--- config.mk ---
export PLATFORM = asap7
export DESIGN_NAME = vram_arbiter
export DESIGN_NICKNAME = d
export VERILOG_FILES = /design/src/rtl/vram_arbiter.sv
export SDC_FILE = /design/constraint.sdc
export NUM_CORES = 1
export LEC_CHECK = 0
export BUFFER_PORTS_ARGS = -buffer_cell BUFx2_ASAP7_75t_R
export CAP_MARGIN = 5
export CORE_MARGIN = 1
export CORE_UTILIZATION = 50
export CORNER = TC
export DETAILED_ROUTE_END_ITERATION = 6
export GPL_ROUTABILITY_DRIVEN = 1
export PLACE_DENSITY = 0.9
export SYNTH_ARGS = -nofsm -noshare
export SYNTH_HDL_FRONTEND = slang
export SYNTH_SLANG_ARGS = --single-unit
--- constraint.sdc ---
# times in ps, capacitances in fF
create_clock -name clk -period 630 [get_ports clk]
set_input_delay 63 -clock clk [delete_from_list [all_inputs] [get_ports clk]]
set_output_delay 63 -clock clk [all_outputs]
set_load 0.5 [all_outputs]
--- src/rtl/vram_arbiter.sv ---
// Single-port VRAM arbiter: channel 0 has fixed priority, channels 1..NUM_CH-1 share
// the remaining slots round-robin with a starvation guard; per-channel read capture.

module vram_arbiter_rd_lane #(
   parameter int DATA_W = 16
) (
   input  logic              clk,
   input  logic              reset_i,
   input  logic              rd_grant_i,
   input  logic [DATA_W-1:0] mem_data_i,
   output logic              rd_valid_o,
   output logic [DATA_W-1:0] rd_data_o
);
   logic              rd_pend_q, rd_pend_d;
   logic [DATA_W-1:0] hold_q, hold_d;

   always_comb begin
      rd_pend_d  = rd_grant_i;
      hold_d     = rd_pend_q ? mem_data_i : hold_q;
      rd_valid_o = rd_pend_q;
      // Fresh data bypasses the capture register on its return cycle
      rd_data_o  = rd_pend_q ? mem_data_i : hold_q;
   end

   always_ff @(posedge clk or posedge reset_i) begin
      if (reset_i) begin
         rd_pend_q <= 1'b0;
         hold_q    <= '0;
      end else begin
         rd_pend_q <= rd_pend_d;
         hold_q    <= hold_d;
      end
   end
endmodule

module vram_arbiter #(
   parameter int NUM_CH       = 4,
   parameter int ADDR_W       = 16,
   parameter int DATA_W       = 16,
   parameter int STARVE_LIMIT = 8
) (
   input  logic                       clk,
   input  logic                       reset_i,
   input  logic [NUM_CH-1:0]          req_sel_i,
   input  logic [NUM_CH-1:0]          req_wr_i,
   input  logic [NUM_CH*DATA_W/4-1:0] req_mask_i,
   input  logic [NUM_CH*ADDR_W-1:0]   req_addr_i,
   input  logic [NUM_CH*DATA_W-1:0]   req_data_i,
   output logic [NUM_CH-1:0]          ack_o,
   output logic [NUM_CH-1:0]          rd_valid_o,
   output logic [NUM_CH*DATA_W-1:0]   rd_data_o,
   output logic                       mem_sel_o,
   output logic                       mem_wr_o,
   output logic [DATA_W/4-1:0]        mem_mask_o,
   output logic [ADDR_W-1:0]          mem_addr_o,
   output logic [DATA_W-1:0]          mem_data_o,
   input  logic [DATA_W-1:0]          mem_data_i
);
   localparam int MASK_W = DATA_W / 4;
   localparam int PTR_W  = $clog2(NUM_CH);
   localparam int CNT_W  = (STARVE_LIMIT > 0) ? $clog2(STARVE_LIMIT + 1) : 1;

   logic [PTR_W-1:0]  rr_ptr_q, rr_ptr_d, rr_win;
   logic [CNT_W-1:0]  starve_cnt_q, starve_cnt_d;
   logic              rr_found, rr_gnt, ch0_gnt, starve_hit;
   logic [NUM_CH-1:0] gnt;

   // Round-robin search over channels 1..NUM_CH-1, starting just after rr_ptr
   always_comb begin
      int cand;
      cand     = 0;
      rr_found = 1'b0;
      rr_win   = '0;
      for (int off = 1; off < NUM_CH; off++) begin
         cand = int'(rr_ptr_q) + off;
         if (cand > NUM_CH - 1) cand = cand - (NUM_CH - 1);
         if (!rr_found && req_sel_i[cand]) begin
            rr_found = 1'b1;
            rr_win   = PTR_W'(cand);
         end
      end
   end

   assign starve_hit = (STARVE_LIMIT != 0) && (starve_cnt_q == CNT_W'(STARVE_LIMIT));

   always_comb begin
      rr_gnt  = 1'b0;
      ch0_gnt = 1'b0;
      gnt     = '0;
      if (!reset_i) begin
         if (starve_hit && rr_found) rr_gnt  = 1'b1;
         else if (req_sel_i[0])      ch0_gnt = 1'b1;
         else if (rr_found)          rr_gnt  = 1'b1;
      end
      if (rr_gnt) gnt[rr_win] = 1'b1;
      gnt[0] = ch0_gnt;

      rr_ptr_d = rr_gnt ? rr_win : rr_ptr_q;

      starve_cnt_d = starve_cnt_q;
      if (!rr_found || rr_gnt)
         starve_cnt_d = '0;
      else if (ch0_gnt && !starve_hit && (starve_cnt_q != CNT_W'(STARVE_LIMIT)))
         starve_cnt_d = starve_cnt_q + 1'b1;
   end

   always_ff @(posedge clk or posedge reset_i) begin
      if (reset_i) begin
         rr_ptr_q     <= PTR_W'(NUM_CH - 1);
         starve_cnt_q <= '0;
      end else begin
         rr_ptr_q     <= rr_ptr_d;
         starve_cnt_q <= starve_cnt_d;
      end
   end

   always_comb begin
      mem_sel_o  = 1'b0;
      mem_wr_o   = 1'b0;
      mem_mask_o = '0;
      mem_addr_o = '0;
      mem_data_o = '0;
      for (int i = 0; i < NUM_CH; i++) begin
         if (gnt[i]) begin
            mem_sel_o  = 1'b1;
            mem_wr_o   = req_wr_i[i];
            mem_mask_o = req_wr_i[i] ? req_mask_i[i*MASK_W +: MASK_W] : '0;
            mem_addr_o = req_addr_i[i*ADDR_W +: ADDR_W];
            mem_data_o = req_data_i[i*DATA_W +: DATA_W];
         end
      end
   end

   assign ack_o = gnt;

   for (genvar g = 0; g < NUM_CH; g++) begin : g_lane
      vram_arbiter_rd_lane #(.DATA_W(DATA_W)) u_lane (
         .clk        (clk),
         .reset_i    (reset_i),
         .rd_grant_i (gnt[g] & ~req_wr_i[g]),
         .mem_data_i (mem_data_i),
         .rd_valid_o (rd_valid_o[g]),
         .rd_data_o  (rd_data_o[g*DATA_W +: DATA_W])
      );
   end
endmodule

### Word-level counts from Yosys, hierarchy flattened

Index checks and enable logic that the tools add are counted.

* output and inout bits: 110
* word-level logic and storage cells: 105
* bits of input ports: 170
* register bits: 74

* $lt $le $gt $ge: 8
* add/subtract/negate cells: 7
* equal/unequal tests: 2
* bitwise operators: 8
* muxes and demuxes: 58
* reductions and logical operators: 12

Operators by type and width (number)
* 2-to-1 mux 16 bit: 12
* < comparator 32 x 4 -> 1 bit, second input constant: 3
* 2-to-1 mux 32 bit: 3
* 2-to-1 mux 4 bit: 11
* 2-to-1 mux 1 bit: 25
* subtractor 3 x 2 -> 4 bit, second input constant: 3
* greater-than comparator 3 x 2 -> 1 bit, second input constant: 3
* adder 2 x 2 -> 3 bit, second input constant: 2
* binary-select mux 1 bit (select 2 bit): 3
* logical AND 1 bit: 6
* 2-to-1 mux 2 bit: 3
* adder 4 x 1 -> 4 bit, second input constant: 1
* AND 1 bit: 4
* == test 4 bit, second input constant: 1
* zero test 1 bit: 4
* != test 4 bit, second input constant: 1
* inverter 1 bit: 4
* adder 2 x 1 -> 3 bit, second input constant: 1
* < comparator 2 x 3 -> 1 bit, second input constant: 1
* demux 1 bit (select 2 bit): 1
* greater-or-equal comparator 2 x 1 -> 1 bit, second input constant: 1
* nonzero test 2 bit: 1
* logical OR 1 bit: 1

### Longest topological paths before layout

Gate-level depths: netlist (run 1).

* depth after elaboration: 21
* depth in mapped cells: 7
* gate-level depth less buffers: 5

### By module

From an unflattened synthesis (run 1), not the netlist that was laid out.

* cells, all modules: 389
* area, all modules: 62.650 um^2

By module, submodules not included
* vram_arbiter_rd_lane: area an instance 10.556 um^2, cells each 55, sequential area each 6.444 um^2, instances 4
* vram_arbiter: area an instance 20.427 um^2, cells each 169, sequential area each 2.274 um^2, instances 1

### Worst setup path before layout (run 1)

No wires, ideal clock.

* path type: in2out
* from: input port reset_i
* to: output port mem_addr_o[5]
* stages on the path: 7
* data required time: 567.0 ps
* path buffers: 3
* path slack: 188.3 ps
* arrival time: 378.7 ps
* cells stage by stage: BUFx3 INVx2 AND3x2 BUFx3 BUFx3 AND3x1 OR3x1

* longest elaborated chain between the ends: 5
* elaborated cells on any way between the ends: 7
* classes of those cells: mux: 7

Ends and longest elaborated chain
* start, declared: line 43 `input logic reset_i,`
* 2-to-1 mux 1 bit: line 90 `if (!reset_i) begin`
* 2-to-1 mux 16 bit / 2-to-1 mux 4 bit (equally long branches): line 124, 95
* 2-to-1 mux 16 bit (2 in series): line 124 `if (gnt[i]) begin`
* 2-to-1 mux 16 bit *: line 124
* end, declared: line 55 `output logic [ADDR_W-1:0] mem_addr_o,`

Every way passes the cells marked *; elsewhere a longest branch is shown, timed or not.

### Final worst setup path (run 1)

* from: register rr_ptr_q[1]
* to: output port mem_addr_o[4]

* longest elaborated chain between the ends: 21
* elaborated cells on any way between the ends: 48
* classes of those cells: add/sub: 6; order compare: 5; mux: 31; reduce/logical: 6

Ends and longest elaborated chain
* start, declared: line 63 `logic [PTR_W-1:0] rr_ptr_q, rr_ptr_d, rr_win;`
* start signal, assigned: line 109 `rr_ptr_q <= PTR_W'(NUM_CH - 1);`
* start signal, assigned: line 112 `rr_ptr_q <= rr_ptr_d;`
* adder 2 x 1 -> 3 bit: line 75 `cand = int'(rr_ptr_q) + off;`
* subtractor 3 x 2 -> 4 bit / greater-than comparator 3 x 2 -> 1 bit (equally long branches): line 76 `if (cand > NUM_CH - 1) cand = cand - (NUM_CH - 1);`
* 2-to-1 mux 32 bit: line 76
* binary-select mux 1 bit (select 2 bit): line 77 `if (!rr_found && req_sel_i[cand]) begin`
* 2-to-1 mux 1 bit (not written as such) (2 in series): line 77
* 2-to-1 mux 1 bit: line 77
* zero test 1 bit: line 77
* logical AND 1 bit: line 77
* [3 not listed]
* 2-to-1 mux 2 bit / 2-to-1 mux 1 bit (equally long branches): line 77
* < comparator 2 x 3 -> 1 bit (not written as such), or another cell as far along: line 95 `if (rr_gnt) gnt[rr_win] = 1'b1;`
* logical AND 1 bit (not written as such) / 2-to-1 mux 1 bit (equally long branches): line 95, 92
* 2-to-1 mux 1 bit, on equally long branches: line 95, 91
* demux 1 bit (select 2 bit) / 2-to-1 mux 1 bit (equally long branches): line 95, 90
* 2-to-1 mux 4 bit: line 95
* 2-to-1 mux 16 bit (2 in series): line 124
* 2-to-1 mux 16 bit *: line 124

Every way passes the cells marked *; elsewhere a longest branch is shown, timed or not. The select of a mux whose other input is x is not followed.

==> reports/results.tsv, run 1 <==
metric	value	unit
flop and latch count out of synthesis	74	
slack of the critical path	163	ps
synthesis warning total	1	
number of routed nets with antenna violations	0	
number of max-slew violations in the final report	0	
setup TNS	0	ps
top achievable clock speed	2140	MHz
Mapped Avg Cell Area	0.142	um2
Fin. Hold Viols	0	
global-route usage over all layers	12.7	%
transition time of the tightest slew-check pin	264	ps
kind of critical path	reg2out	
commonest cells after routing, fill and taps aside	BUFx2 (281), DFFASRHQNx1 (74), TIEHIx1 (74), AND3x1 (72), NAND2x1 (66)	
final wirelength	1870	um
global-route wire length before repair	2900	um
Critical Path End Type	output port	
ratio of cells with drive above 1 in the final layout	40.9	%
Area growth, synth to finish	38.5	%
Post-Layout Cell Count	864	
post-route fraction of the period consumed by the critical path	74.1	%
final HPWL from detailed placement	1530	um
leading cell type in the layout, fill and taps excluded	BUFx2	
number of global-route vias before repair	5954	
crit-path max FO	26	
area inside the core boundary	124	um2
Pleak	64.7	nW
H-tree depth reported by CTS	3	
Skew-Pair Late Insertion Delay	62	ps
Cell Pwr Density	5510	nW/um2
quantity of gates resized following cts	0	
placed insts	849	
critical path launch point type	flip-flop	
number of buffers created by CTS	9	
number of vias in the routed layout	6028	
post-CTS setup buffer count	0	
M3 WL post-DR	891	um
total DRC errors in the routed layout	0	
slowest CP cell	OR3x1	
count of different cell masters after synthesis	27	
required time at the worst-slack endpoint	567	ps
final global-route overflow total	0	
footprint of the multi-input gates	31.5	um2
# IOs	280	
antenna diode count	0	
WP data arrival	404	ps
starting density of the core	51.4	%
drt wl/cell	2.17	um
number of filler instances in the final layout	632	
die footprint	177	um2
clock input transition at the sequential cells of the worst setup and hold paths	21	ps
unrepaired setup endpoints after global routing	no	
number of I/O port buffers	279	
sequential fraction of the synthesis area	43.9	%
Max rail drop VDD	0.00437	V
Die Span X	13.3	um
net total in the final layout	948	
Clock Tree Root	BUFx4	
number of violations of the max-capacitance limit	0	
final-report setup violation count	0	
Die Y-Extent	13.3	um
number of design-rule violations left by the first detailed-router iteration	228	
Worst Hold Class	in2reg	
final weighted congestion in routability-driven placement	0.630	
CTS sink count	74	
number of buffers and inverters on the critical path	3	
final critical delay including setup and external delays	467	ps
Sequential cell area	28.1	um2
number of hold buffers added after CTS	0	
Pre-antenna DRT Iters	4	
chain of cells forming the critical path	INVx1, AND3x1, OR3x1, BUFx3, AND3x1, OR3x1, BUFx2	
# rows	41	
Tot Pwr	0.488	mW
worst slew slack as a fraction of its limit	17.6	%
core utilization of the finished layout	71.2	%
DP Worst Slack	220	ps
post-synthesis cell count	451	
M4 layer wire length in the routed design	351	um
buffer depth of the longest clock path	2	
cell area after synthesis	63.9	um2
outcome	complete, no violations	
Routed M2 length	503	um
Critical Path Max Stage Delay	85	ps
gate family responsible for the most delay along the worst path	simple AND/OR/NAND/NOR gates	
CTS tree	done	
pin count of the biggest net entering global routing	99	
post-detailed-route via-to-cell ratio	6.98	
final worst clock skew	3.66	ps
==> final timing paths <==
kind | cells past startpoint | endpoint | startpoint | slack (ps)
max in group asynchronous | 3 | rr_ptr_q[1]$_DFFE_PP1P_ | reset_i | 465
worst max-delay path | 7 | mem_addr_o[4] | rr_ptr_q[1]$_DFFE_PP1P_ | 163
worst min-delay path | 3 | g_lane[2].u_lane.rd_valid_o$_DFF_PP0_ | req_wr_i[2] | 21
worst min register to register | 1 | g_lane[1].u_lane.hold_q[7]$_DFF_PP0_ | g_lane[1].u_lane.hold_q[7]$_DFF_PP0_ | 53
min in group asynchronous | 3 | starve_cnt_q[0]$_DFFE_PP0P_ | reset_i | 76
worst max register to register | 5 | rr_ptr_q[1]$_DFFE_PP1P_ | rr_ptr_q[1]$_DFFE_PP1P_ | 319
==> Yosys cell counts, drive strengths merged <==
cell type / number / share of area [%]
AND4: 4 / 0.64
AO32: 36 / 6.6
AO221: 4 / 0.91
MAJ: 1 / 0.21
NAND2: 66 / 9.0
AO21: 5 / 0.68
INV: 19 / 1.3
DFFASRHQN: 74 / 44
AO31: 1 / 0.36
XOR2: 1 / 0.25
BUF: 43 / 5.5
OA21: 2 / 0.32
OR3: 36 / 4.9
TIEHI: 1 / 0.068
OR4: 4 / 0.64
AOI21: 3 / 0.55
AND2: 8 / 1.1
OA211: 1 / 0.18
NOR3: 1 / 0.46
AND3: 74 / 10
OAI21: 64 / 12
OR2: 1 / 0.14
OAI22: 2 / 0.46
==> area by class of cell <==
type / instances / area share, %
multi-input combinational: 314 / 35.5
sequential: 74 / 31.7
timing repair buffer: 286 / 23.7
tie: 74 / 3.65
tap: 82 / 2.70
clock buffer: 13 / 1.60
inverter: 19 / 0.955
clock inverter: 2 / 0.165
==> report_power, final <==
| group | switching (mW) | total (mW) | internal, mW |
|---|---|---|---|
| clock | 0.0441 | 0.0846 | 0.0405 |
| combinational | 0.0893 | 0.189 | 0.0999 |
| sequential | 0.0244 | 0.214 | 0.190 |
==> through the flow <==
step                      cell area (um2)  hold WS (ps)
after floorplan                      67.1          53.0
after global placement               87.0          53.7
after detailed placement             87.0          54.3
after CTS                            88.6          19.4
after global routing                 88.6          16.6
final                                88.6          21.2
==> worst register-to-register path, delay by kind of cell, from the launching register on <==
| family | cells | stage delay [ps] |
|---|---|---|
| AOI/OAI and AO/OA | 2 | 97 |
| buffers and inverters | 1 | 24 |
| DFF | 1 | 75 |
| and+or+nand+nor | 2 | 100 |
==> per-layer routing <==
metal / GRT usage, % / vias up
M1: - / 2201
M2: 23.8 / 3080
M3: 24.8 / 597
M4: 9.22 / 148
M5: 5.38 / 2
M6: 0 / 0
M7: 0 / -
==> state kept, by name, summed over array words and instances, names as in the netlist <==
| register | flops |
|---|---|
| rr_ptr_q | 2 |
| g_lane.u_lane.rd_valid_o | 4 |
| starve_cnt_q | 4 |
| g_lane.u_lane.hold_q | 64 |
==> cell families (layout without fill, tap and decap cells) <==
family,Yosys count,count (layout),share of synthesized area [%]
AND/OR/NAND/NOR,194,194,27.1
XOR/XNOR,1,1,0.251
flip-flops,74,74,43.9
adder cells (fa/ha/maj),1,1,0.205
other,1,74,0.0684
buffers and inverters,62,320,6.82
AO/OA/AOI/OAI,118,118,21.7
No activity file was read; power rests on OpenSTA's default activity.
==> inputs of run 2 (changes only) <==
--- a/config.mk
+++ b/config.mk
@@ -5,14 +5,15 @@
 export SDC_FILE = /design/constraint.sdc
 export NUM_CORES = 1
 export LEC_CHECK = 0
+export ABC_AREA = 1
 export BUFFER_PORTS_ARGS = -buffer_cell BUFx2_ASAP7_75t_R
 export CAP_MARGIN = 5
 export CORE_MARGIN = 1
-export CORE_UTILIZATION = 50
+export CORE_UTILIZATION = 49
 export CORNER = TC
 export DETAILED_ROUTE_END_ITERATION = 6
 export GPL_ROUTABILITY_DRIVEN = 1
-export PLACE_DENSITY = 0.9
+export PLACE_DENSITY = 0.86
 export SYNTH_ARGS = -nofsm -noshare
 export SYNTH_HDL_FRONTEND = slang
 export SYNTH_SLANG_ARGS = --single-unit
==> constraint.sdc (replaced) <==
# times in ps, capacitances in fF
create_clock -name clk -period 430 [get_ports clk]
set_input_delay 43 -clock clk [delete_from_list [all_inputs] [get_ports clk]]
set_output_delay 43 -clock clk [all_outputs]
set_load 0.5 [all_outputs]
==> run 2 against run 1 <==
Effect of this change:
- the flow now finishes with violations (negative setup slack)
- synthesized cell count increased by 17%
- clock power increased by 70%
- utilization decreased by 2.7 points
- clock skew about the same
- count of clock-buffer cells in the layout decreased by 1
- cell area increased by 16%
- critical path depth increased by 6
- sequential cell count unchanged
- sequential power increased by 52%
==> reports/results.tsv, run 2 <==
metric	value	unit	change
Tot Pwr	1.13	mW	was 0.488 mW
leading cell type in the layout, fill and taps excluded	BUFx2		unchanged
Critical Path End Type	output port		unchanged
worst reg2reg setup slack	95	ps	was 319 ps
number of max-slew violations in the final report	0		unchanged
H-tree depth reported by CTS	3		unchanged
Mapped Avg Cell Area	0.142	um2	about the same
CTS sink count	74		unchanged
slowest CP cell	DFFASRHQNx1		was OR3x1
Die Span X	14.4	um	was 13.3 um
Largest register FFs	64		unchanged
clock network fraction of total power	12.7	%	was 17.3%
Die Y-Extent	14.4	um	was 13.3 um
buffer depth of the longest clock path	2		unchanged
sink of the worst hold path	g_lane[1].u_lane.hold_q[2]$_DFF_PP0_		was g_lane[2].u_lane.rd_valid_o$_DFF_PP0_
top post-synthesis cells by count	NOR2x1 (76), DFFASRHQNx1 (74), NAND2x1 (71)		was DFFASRHQNx1 (74), AND3x1 (72), NAND2x1 (66)
Skew-Pair Late Insertion Delay	62	ps	about the same
transition time of the tightest slew-check pin	217	ps	was 264 ps
number of design-rule violations left by the first detailed-router iteration	133		was 228
commonest cells after routing, fill and taps aside	BUFx2 (268), NOR2x1 (76), DFFASRHQNx1 (74), TIEHIx1 (74), AO21x1 (68)		was BUFx2 (281), DFFASRHQNx1 (74), TIEHIx1 (74), AND3x1 (72), NAND2x1 (66)
cell repeated most along the worst path	NOR2x2		
top achievable clock speed	2180	MHz	
share of synthesized cell area in and, or, nand and nor gates	39.7	%	was 27.1%
most frequent cell after synthesis	NOR2x1		was DFFASRHQNx1
failing checks	negative setup slack		
Area growth, synth to finish	36.7	%	was 38.5%
kind of critical path	reg2out		unchanged
gate family responsible for the most delay along the worst path	simple AND/OR/NAND/NOR gates		unchanged
number of violations of the max-capacitance limit	0		unchanged
Internal Dissipation	0.681	mW	was 0.330 mW
antenna diode count	0		unchanged
drt wl/cell	1.98	um	was 2.17 um
Sequential cell area	28.1	um2	unchanged
post-synthesis adder-cell area fraction	0	%	was 0.205%
number of buffers and inverters on the critical path	4		was 3
startpoint of the lowest-slack register-to-register path	rr_ptr_q[0]$_DFFE_PP1P_		was rr_ptr_q[1]$_DFFE_PP1P_
CTS tree	done		unchanged
required time at the worst-slack endpoint	387	ps	was 567 ps
ratio of cells with drive above 1 in the final layout	42.7	%	was 40.9%
pin count of the biggest net entering global routing	74		was 99
clock input transition at the sequential cells of the worst setup and hold paths	25	ps	was 21 ps
slack of the critical path	-28.0	ps	was 163 ps
worst r2r path cells	12		was 5
final global-route overflow total	0		unchanged
number of filler instances in the final layout	771		was 632
critical path launch point type	flip-flop		unchanged
flop and latch count out of synthesis	74		unchanged
unrepaired setup endpoints after global routing	yes		was no
final wirelength	1930	um	was 1870 um
post-synthesis compound-gate area fraction	15.7	%	was 21.7%
post-synthesis cell count	529		was 451
combinational family with the most area after synthesis	simple AND/OR/NAND/NOR gates		unchanged
Min-Delay Startpoint	mem_data_i[2]		was req_wr_i[2]
outcome	finished with violations		was complete, no violations
die footprint	207	um2	was 177 um2
post-route fraction of the period consumed by the critical path	107	%	
Synth area leader	DFFASRHQNx1		unchanged
cell area after synthesis	75.3	um2	was 63.9 um2
number of I/O port buffers	279		unchanged
Pleak	75.7	nW	was 64.7 nW
global-route wire length before repair	2980	um	was 2900 um
final weighted congestion in routability-driven placement	0.592		was 0.630
Worst Hold Class	in2reg		unchanged
Critical Path Max Stage Delay	62	ps	was 85 ps
Max rail drop VDD	0.00304	V	was 0.00437 V
final-report setup violation count	38		was 0
# IOs	280		unchanged
Post-Route Hold Slack	4.20	ps	was 21.2 ps
placed cell areas	99.0	um2	was 87.0 um2
number of routed nets with antenna violations	0		unchanged
post-route design area	103	um2	was 88.6 um2
Fin. Hold Viols	0		unchanged
post-detailed-route via-to-cell ratio	6.46		was 6.98
commonest register cell after synthesis	DFFASRHQNx1		unchanged
number of cells on the worst hold path	2		was 3
Pre-antenna DRT Iters	4		unchanged
power spent charging and discharging nets	0.453	mW	was 0.158 mW
most area-consuming cells after synthesis	DFFASRHQNx1 (37%), NOR2x1 (8.8%), NAND2x1 (8.2%)		was DFFASRHQNx1 (44%), OAI21x1 (12%), AND3x1 (9.8%)
total DRC errors in the routed layout	0		unchanged
Cell Pwr Density	11000	nW/um2	was 5510 nW/um2
number of buffers created by CTS	9		unchanged
Clock Tree Root	BUFx4		unchanged
register name with the most flops	g_lane.u_lane.hold_q		unchanged
final worst clock skew	3.64	ps	was 3.66 ps
area inside the core boundary	150	um2	was 124 um2
WP data arrival	415	ps	was 404 ps
number of vias in the routed layout	6300		was 6028
proportion of synthesized flip-flops having asynchronous set or reset	100	%	unchanged
capture instance of the worst register-to-register path	g_lane[3].u_lane.rd_valid_o$_DFF_PP0_		was rr_ptr_q[1]$_DFFE_PP1P_
power share of the sequential group	28.7	%	was 43.9%
# rows	45		was 41
final critical delay including setup and external delays	458	ps	
fraction of synthesized cell area in xor and xnor cells	0.213	%	was 0.251%
switching share of power	39.9	%	was 32.3%
chain of cells forming the critical path	BUFx6f, XNOR2x2, NAND2x2, INVx2, NOR2x2, NOR2x2, AOI21x1, AND2x2, NOR2x2, BUFx12f, NAND2x2, NAND3x2, BUFx3		was INVx1, AND3x1, OR3x1, BUFx3, AND3x1, OR3x1, BUFx2
net total in the final layout	1050		was 948
starting density of the core	50.2	%	was 51.4%
final HPWL from detailed placement	1590	um	was 1530 um
sequential fraction of the synthesis area	37.2	%	was 43.9%
global-route usage over all layers	11.2	%	was 12.7%
part of the total power dissipated in combinational logic	58.6	%	was 38.8%
synthesis warning total	1		unchanged
crit-path max FO	13		was 26
top cell type's share of synthesized area	37.2	%	was 43.9%
worst slew slack as a fraction of its limit	32.3	%	was 17.6%
footprint of the multi-input gates	42.1	um2	was 31.5 um2
count of different cell masters after synthesis	29		was 27
number of global-route vias before repair	6011		was 5954
==> run 2: repair_timing <==
action,in CTS,in global routing
gates resized for setup,32,5
setup endpoints to repair,40,38
cloned,2,0
hold buffers,3,1
setup buffers,4,2
pin swaps,3,1
hold endpoints to repair,3,2
==> run 2: power by group through the flow <==
| stage | combinational [mW] | sequential, mW | clock [mW] |
|---|---|---|---|
| 3_3_place_gp | 0.624 | 0.333 | 0 |
| 3_5_place_dp | 0.630 | 0.334 | 0 |
| 2_1_floorplan | 0.445 | 0.331 | 0 |
| 4_1_cts | 0.664 | 0.325 | 0.145 |
| 5_1_grt | 0.697 | 0.329 | 0.152 |
| 6_report | 0.665 | 0.325 | 0.144 |
==> run 2: area by class of cell <==
type	count	share of cell area, %
tie	74	3.14
clock inverter	4	0.368
sequential	74	27.2
clock buffer	12	1.46
tap	90	2.55
timing repair buffer	301	22.4
multi-input combinational	384	40.9
timing repair inverter	2	0.227
inverter	34	1.73
==> run 2: worst max-delay path by stage <==
stage,cells after the start,slack [ps],from,end
floorplan,12,59,rr_ptr_q[0]$_DFFE_PP1P_,mem_addr_o[10]
global placement,13,27,rr_ptr_q[1]$_DFFE_PP1P_,mem_addr_o[11]
detailed placement,13,21,rr_ptr_q[1]$_DFFE_PP1P_,mem_addr_o[11]
CTS,13,-24,rr_ptr_q[0]$_DFFE_PP1P_,mem_mask_o[0]
global route,13,-41,rr_ptr_q[0]$_DFFE_PP1P_,mem_addr_o[6]
finish,13,-28,rr_ptr_q[0]$_DFFE_PP1P_,mem_addr_o[6]
==> run 2: worst register-to-register path, stage delays in order, from the launching register on <==
cell and delay, ps:
DFFASRHQNx1 64, BUFx6f 26, INVx2 12, NAND2x2 16
INVx1 20, NAND2x1 14, NAND3x1 33, INVx1 19
NOR3x1 18, OAI21x1 16, NOR2x2 25, BUFx6f 31
AND2x2 26
==> run 2: cell families after synthesis <==
kind of cell	count (synthesis)
AOI/OAI and AO/OA	118
xor gates and xnor gates	1
DFF	74
and+or+nand+nor	265
other	1
buffers and inverters	70
==> run 2: per-layer routing <==
layer	global-route usage, %	wire length, um	up-vias
M2	22.1	578	3207
M7	0	0	-
M6	0.738	13	6
M1	-	-	2345
M4	7.84	349	166
M3	19.8	826	568
M5	5.57	165	8
==> run 2: through the flow <==
step / util (%) / worst slack, ps / setup TNS (ps) / cells
final: 68.5 / -28.0 / -832 / 975
after global routing: 68.5 / -40.9 / -1328 / 975
after CTS: 68.3 / -24.3 / -745 / 972
after detailed placement: 65.9 / 21.1 / 0 / 947
after global placement: 65.9 / 26.7 / 0 / 947
after floorplan: - / 59.0 / 0 / 602
==> inputs of run 3 (changes only) <==
--- a/config.mk
+++ b/config.mk
@@ -8,12 +8,12 @@
 export ABC_AREA = 1
 export BUFFER_PORTS_ARGS = -buffer_cell BUFx2_ASAP7_75t_R
 export CAP_MARGIN = 5
-export CORE_MARGIN = 1
-export CORE_UTILIZATION = 49
+export CORE_UTILIZATION = 44
 export CORNER = TC
 export DETAILED_ROUTE_END_ITERATION = 6
 export GPL_ROUTABILITY_DRIVEN = 1
-export PLACE_DENSITY = 0.86
+export PLACE_DENSITY = 0.82
+export SKIP_CTS_REPAIR_TIMING = 1
 export SYNTH_ARGS = -nofsm -noshare
 export SYNTH_HDL_FRONTEND = slang
 export SYNTH_SLANG_ARGS = --single-unit
==> constraint.sdc (replaced) <==
# times in ps, capacitances in fF
create_clock -name clk -period 390 [get_ports clk]
set_input_delay 39 -clock clk [delete_from_list [all_inputs] [get_ports clk]]
set_output_delay 39 -clock clk [all_outputs]
set_load 0.5 [all_outputs]
==> run 3 against run 2 <==
Effect of this change:
- the flow still finishes with violations (negative setup slack)
- hold slack got worse by 1.3 ps
- critical path depth is 1 lower
- register-to-register slack worse by 46 ps
- first-iteration DRC count is 12% lower
- critical endpoint is now mem_addr_o[12]
==> reports/results.tsv, run 3 (synthesis results as in run 2) <==
metric	value	unit	change
core utilization of the finished layout	62.6	%	was 68.5%
Cell Pwr Density	12000	nW/um2	was 11000 nW/um2
Min-Delay Startpoint	req_wr_i[0]		was mem_data_i[2]
number of cells on the worst hold path	3		was 2
Pre-antenna DRT Iters	4		unchanged
Max rail drop VDD	0.00304	V	about the same
kind of critical path	reg2out		unchanged
Fin. Hold Viols	0		unchanged
drt wl/cell	1.96	um	was 1.98 um
H-tree depth reported by CTS	3		unchanged
number of routed nets with antenna violations	0		unchanged
register name with the most flops	g_lane.u_lane.hold_q		unchanged
starting density of the core	44.7	%	was 50.2%
final weighted congestion in routability-driven placement	0.625		was 0.592
pin count of the biggest net entering global routing	69		was 74
number of buffers created by CTS	9		unchanged
Die Span X	15.1	um	was 14.4 um
required time at the worst-slack endpoint	351	ps	was 387 ps
top achievable clock speed	2190	MHz	
Skew-Pair Late Insertion Delay	64	ps	was 62 ps
final-report setup violation count	40		was 38
WP data arrival	418	ps	was 415 ps
critical path launch point type	flip-flop		unchanged
worst slew slack as a fraction of its limit	49.4	%	was 32.3%
crit-path max FO	10		was 13
# rows	48		was 45
global-route usage over all layers	10.3	%	was 11.2%
Area growth, synth to finish	40.2	%	was 36.7%
final worst clock skew	4.44	ps	was 3.64 ps
Sequential cell area	28.1	um2	unchanged
CTS sink count	74		unchanged
post-route fraction of the period consumed by the critical path	117	%	
die footprint	228	um2	was 207 um2
antenna diode count	0		unchanged
footprint of the multi-input gates	42.1	um2	unchanged
startpoint of the lowest-slack register-to-register path	rr_ptr_q[0]$_DFFE_PP1P_		unchanged
post-detailed-route via-to-cell ratio	6.28		was 6.46
final global-route overflow total	0		unchanged
worst reg2reg setup slack	49	ps	was 95 ps
number of max-slew violations in the final report	0		unchanged
slack of the critical path	-67.3	ps	was -28.0 ps
buffer depth of the longest clock path	2		unchanged
final critical delay including setup and external delays	457	ps	
number of filler instances in the final layout	855		was 771
commonest cells after routing, fill and taps aside	BUFx2 (296), NOR2x1 (76), DFFASRHQNx1 (74), TIEHIx1 (74), AO21x1 (68)		was BUFx2 (268), NOR2x1 (76), DFFASRHQNx1 (74), TIEHIx1 (74), AO21x1 (68)
Worst Hold Class	in2reg		unchanged
net total in the final layout	1077		was 1050
final HPWL from detailed placement	1620	um	was 1590 um
Tot Pwr	1.27	mW	was 1.13 mW
Die Y-Extent	15.1	um	was 14.4 um
clock input transition at the sequential cells of the worst setup and hold paths	27	ps	was 25 ps
number of vias in the routed layout	6335		was 6300
CTS tree	done		unchanged
transition time of the tightest slew-check pin	162	ps	was 217 ps
worst r2r path cells	9		was 12
Pleak	78.2	nW	was 75.7 nW
outcome	finished with violations		unchanged
total DRC errors in the routed layout	0		unchanged
global-route wire length before repair	3010	um	was 2980 um
Largest register FFs	64		unchanged
Critical Path End Type	output port		unchanged
number of I/O port buffers	279		unchanged
number of design-rule violations left by the first detailed-router iteration	117		was 133
failing checks	negative setup slack		unchanged
ratio of cells with drive above 1 in the final layout	44.4	%	was 42.7%
unrepaired setup endpoints after global routing	yes		unchanged
number of violations of the max-capacitance limit	0		unchanged
Clock Tree Root	BUFx4		unchanged
leading cell type in the layout, fill and taps excluded	BUFx2		unchanged
sink of the worst hold path	g_lane[0].u_lane.rd_valid_o$_DFF_PP0_		was g_lane[1].u_lane.hold_q[2]$_DFF_PP0_
# IOs	280		unchanged
final wirelength	1980	um	was 1930 um
number of global-route vias before repair	6001		was 6011
area inside the core boundary	169	um2	was 150 um2
capture instance of the worst register-to-register path	g_lane[3].u_lane.rd_valid_o$_DFF_PP0_		unchanged
==> run 3: layout make-up <==
cell class,count,share of cell area (%)
Multi-Input combinational cell,384,39.9
Sequential cell,74,26.5
Timing Repair Buffer,330,24.3
Tie cell,74,3.06
Tap cell,96,2.65
Inverter,34,1.60
Clock inverter,7,1.10
Clock buffer,9,0.869
==> run 3: critical path: stages, from the launching register on <==
cell and delay [ps]:
DFFASRHQNx1 69, BUFx3 29, XNOR2x2 41, BUFx6f 24
AOI211x1 24, NAND2x1 24, NOR3x1 16, OAI21x1 19
NOR2x2 24, BUFx12f 28, NAND2x2 19, NAND3x2 10
BUFx2 19
==> run 3: power breakdown <==
group | total, mW | switching [mW] | internal, mW | leakage (nW)
logic | 0.762 | 0.382 | 0.380 | 63.9
clock network | 0.145 | 0.0921 | 0.0533 | 2.01
registers | 0.360 | 0.0405 | 0.320 | 12.3
==> run 3: through the flow <==
step / area, um2 / hold slack (ps) / setup slack, ps / cells / setup TNS, ps
2_1_floorplan: 78.5 / 36.1 / 23.0 / 602 / 0
3_3_place_gp: 101 / 58.0 / 5.12 / 967 / 0
3_5_place_dp: 101 / 57.9 / -2.39 / 967 / -8.12
4_1_cts: 103 / -14.6 / -77.5 / 983 / -2706
5_1_grt: 106 / 0.275 / -82.4 / 1008 / -3076
6_report: 106 / 2.89 / -67.3 / 1008 / -2465
==> run 3: routing by layer <==
layer | GRT usage, % | wire length [um] | vias to the layer above
M1 | - | - | 2399
M2 | 20.3 | 595 | 3265
M3 | 19.1 | 901 | 526
M4 | 7.08 | 333 | 145
M5 | 4.62 | 145 | 0
M6 | 0 | 0 | 0
M7 | 0 | 0 | -
==> run 3: worst max path at each step <==
stage,endpoint,cells after the start,startpoint
global route,mem_addr_o[12],12,rr_ptr_q[1]$_DFFE_PP1P_
global placement,mem_data_o[3],13,rr_ptr_q[0]$_DFFE_PP1P_
detailed placement,mem_data_o[3],13,rr_ptr_q[0]$_DFFE_PP1P_
floorplan,mem_addr_o[10],12,rr_ptr_q[0]$_DFFE_PP1P_
finish,mem_addr_o[12],12,rr_ptr_q[1]$_DFFE_PP1P_
CTS,mem_data_o[3],13,rr_ptr_q[0]$_DFFE_PP1P_
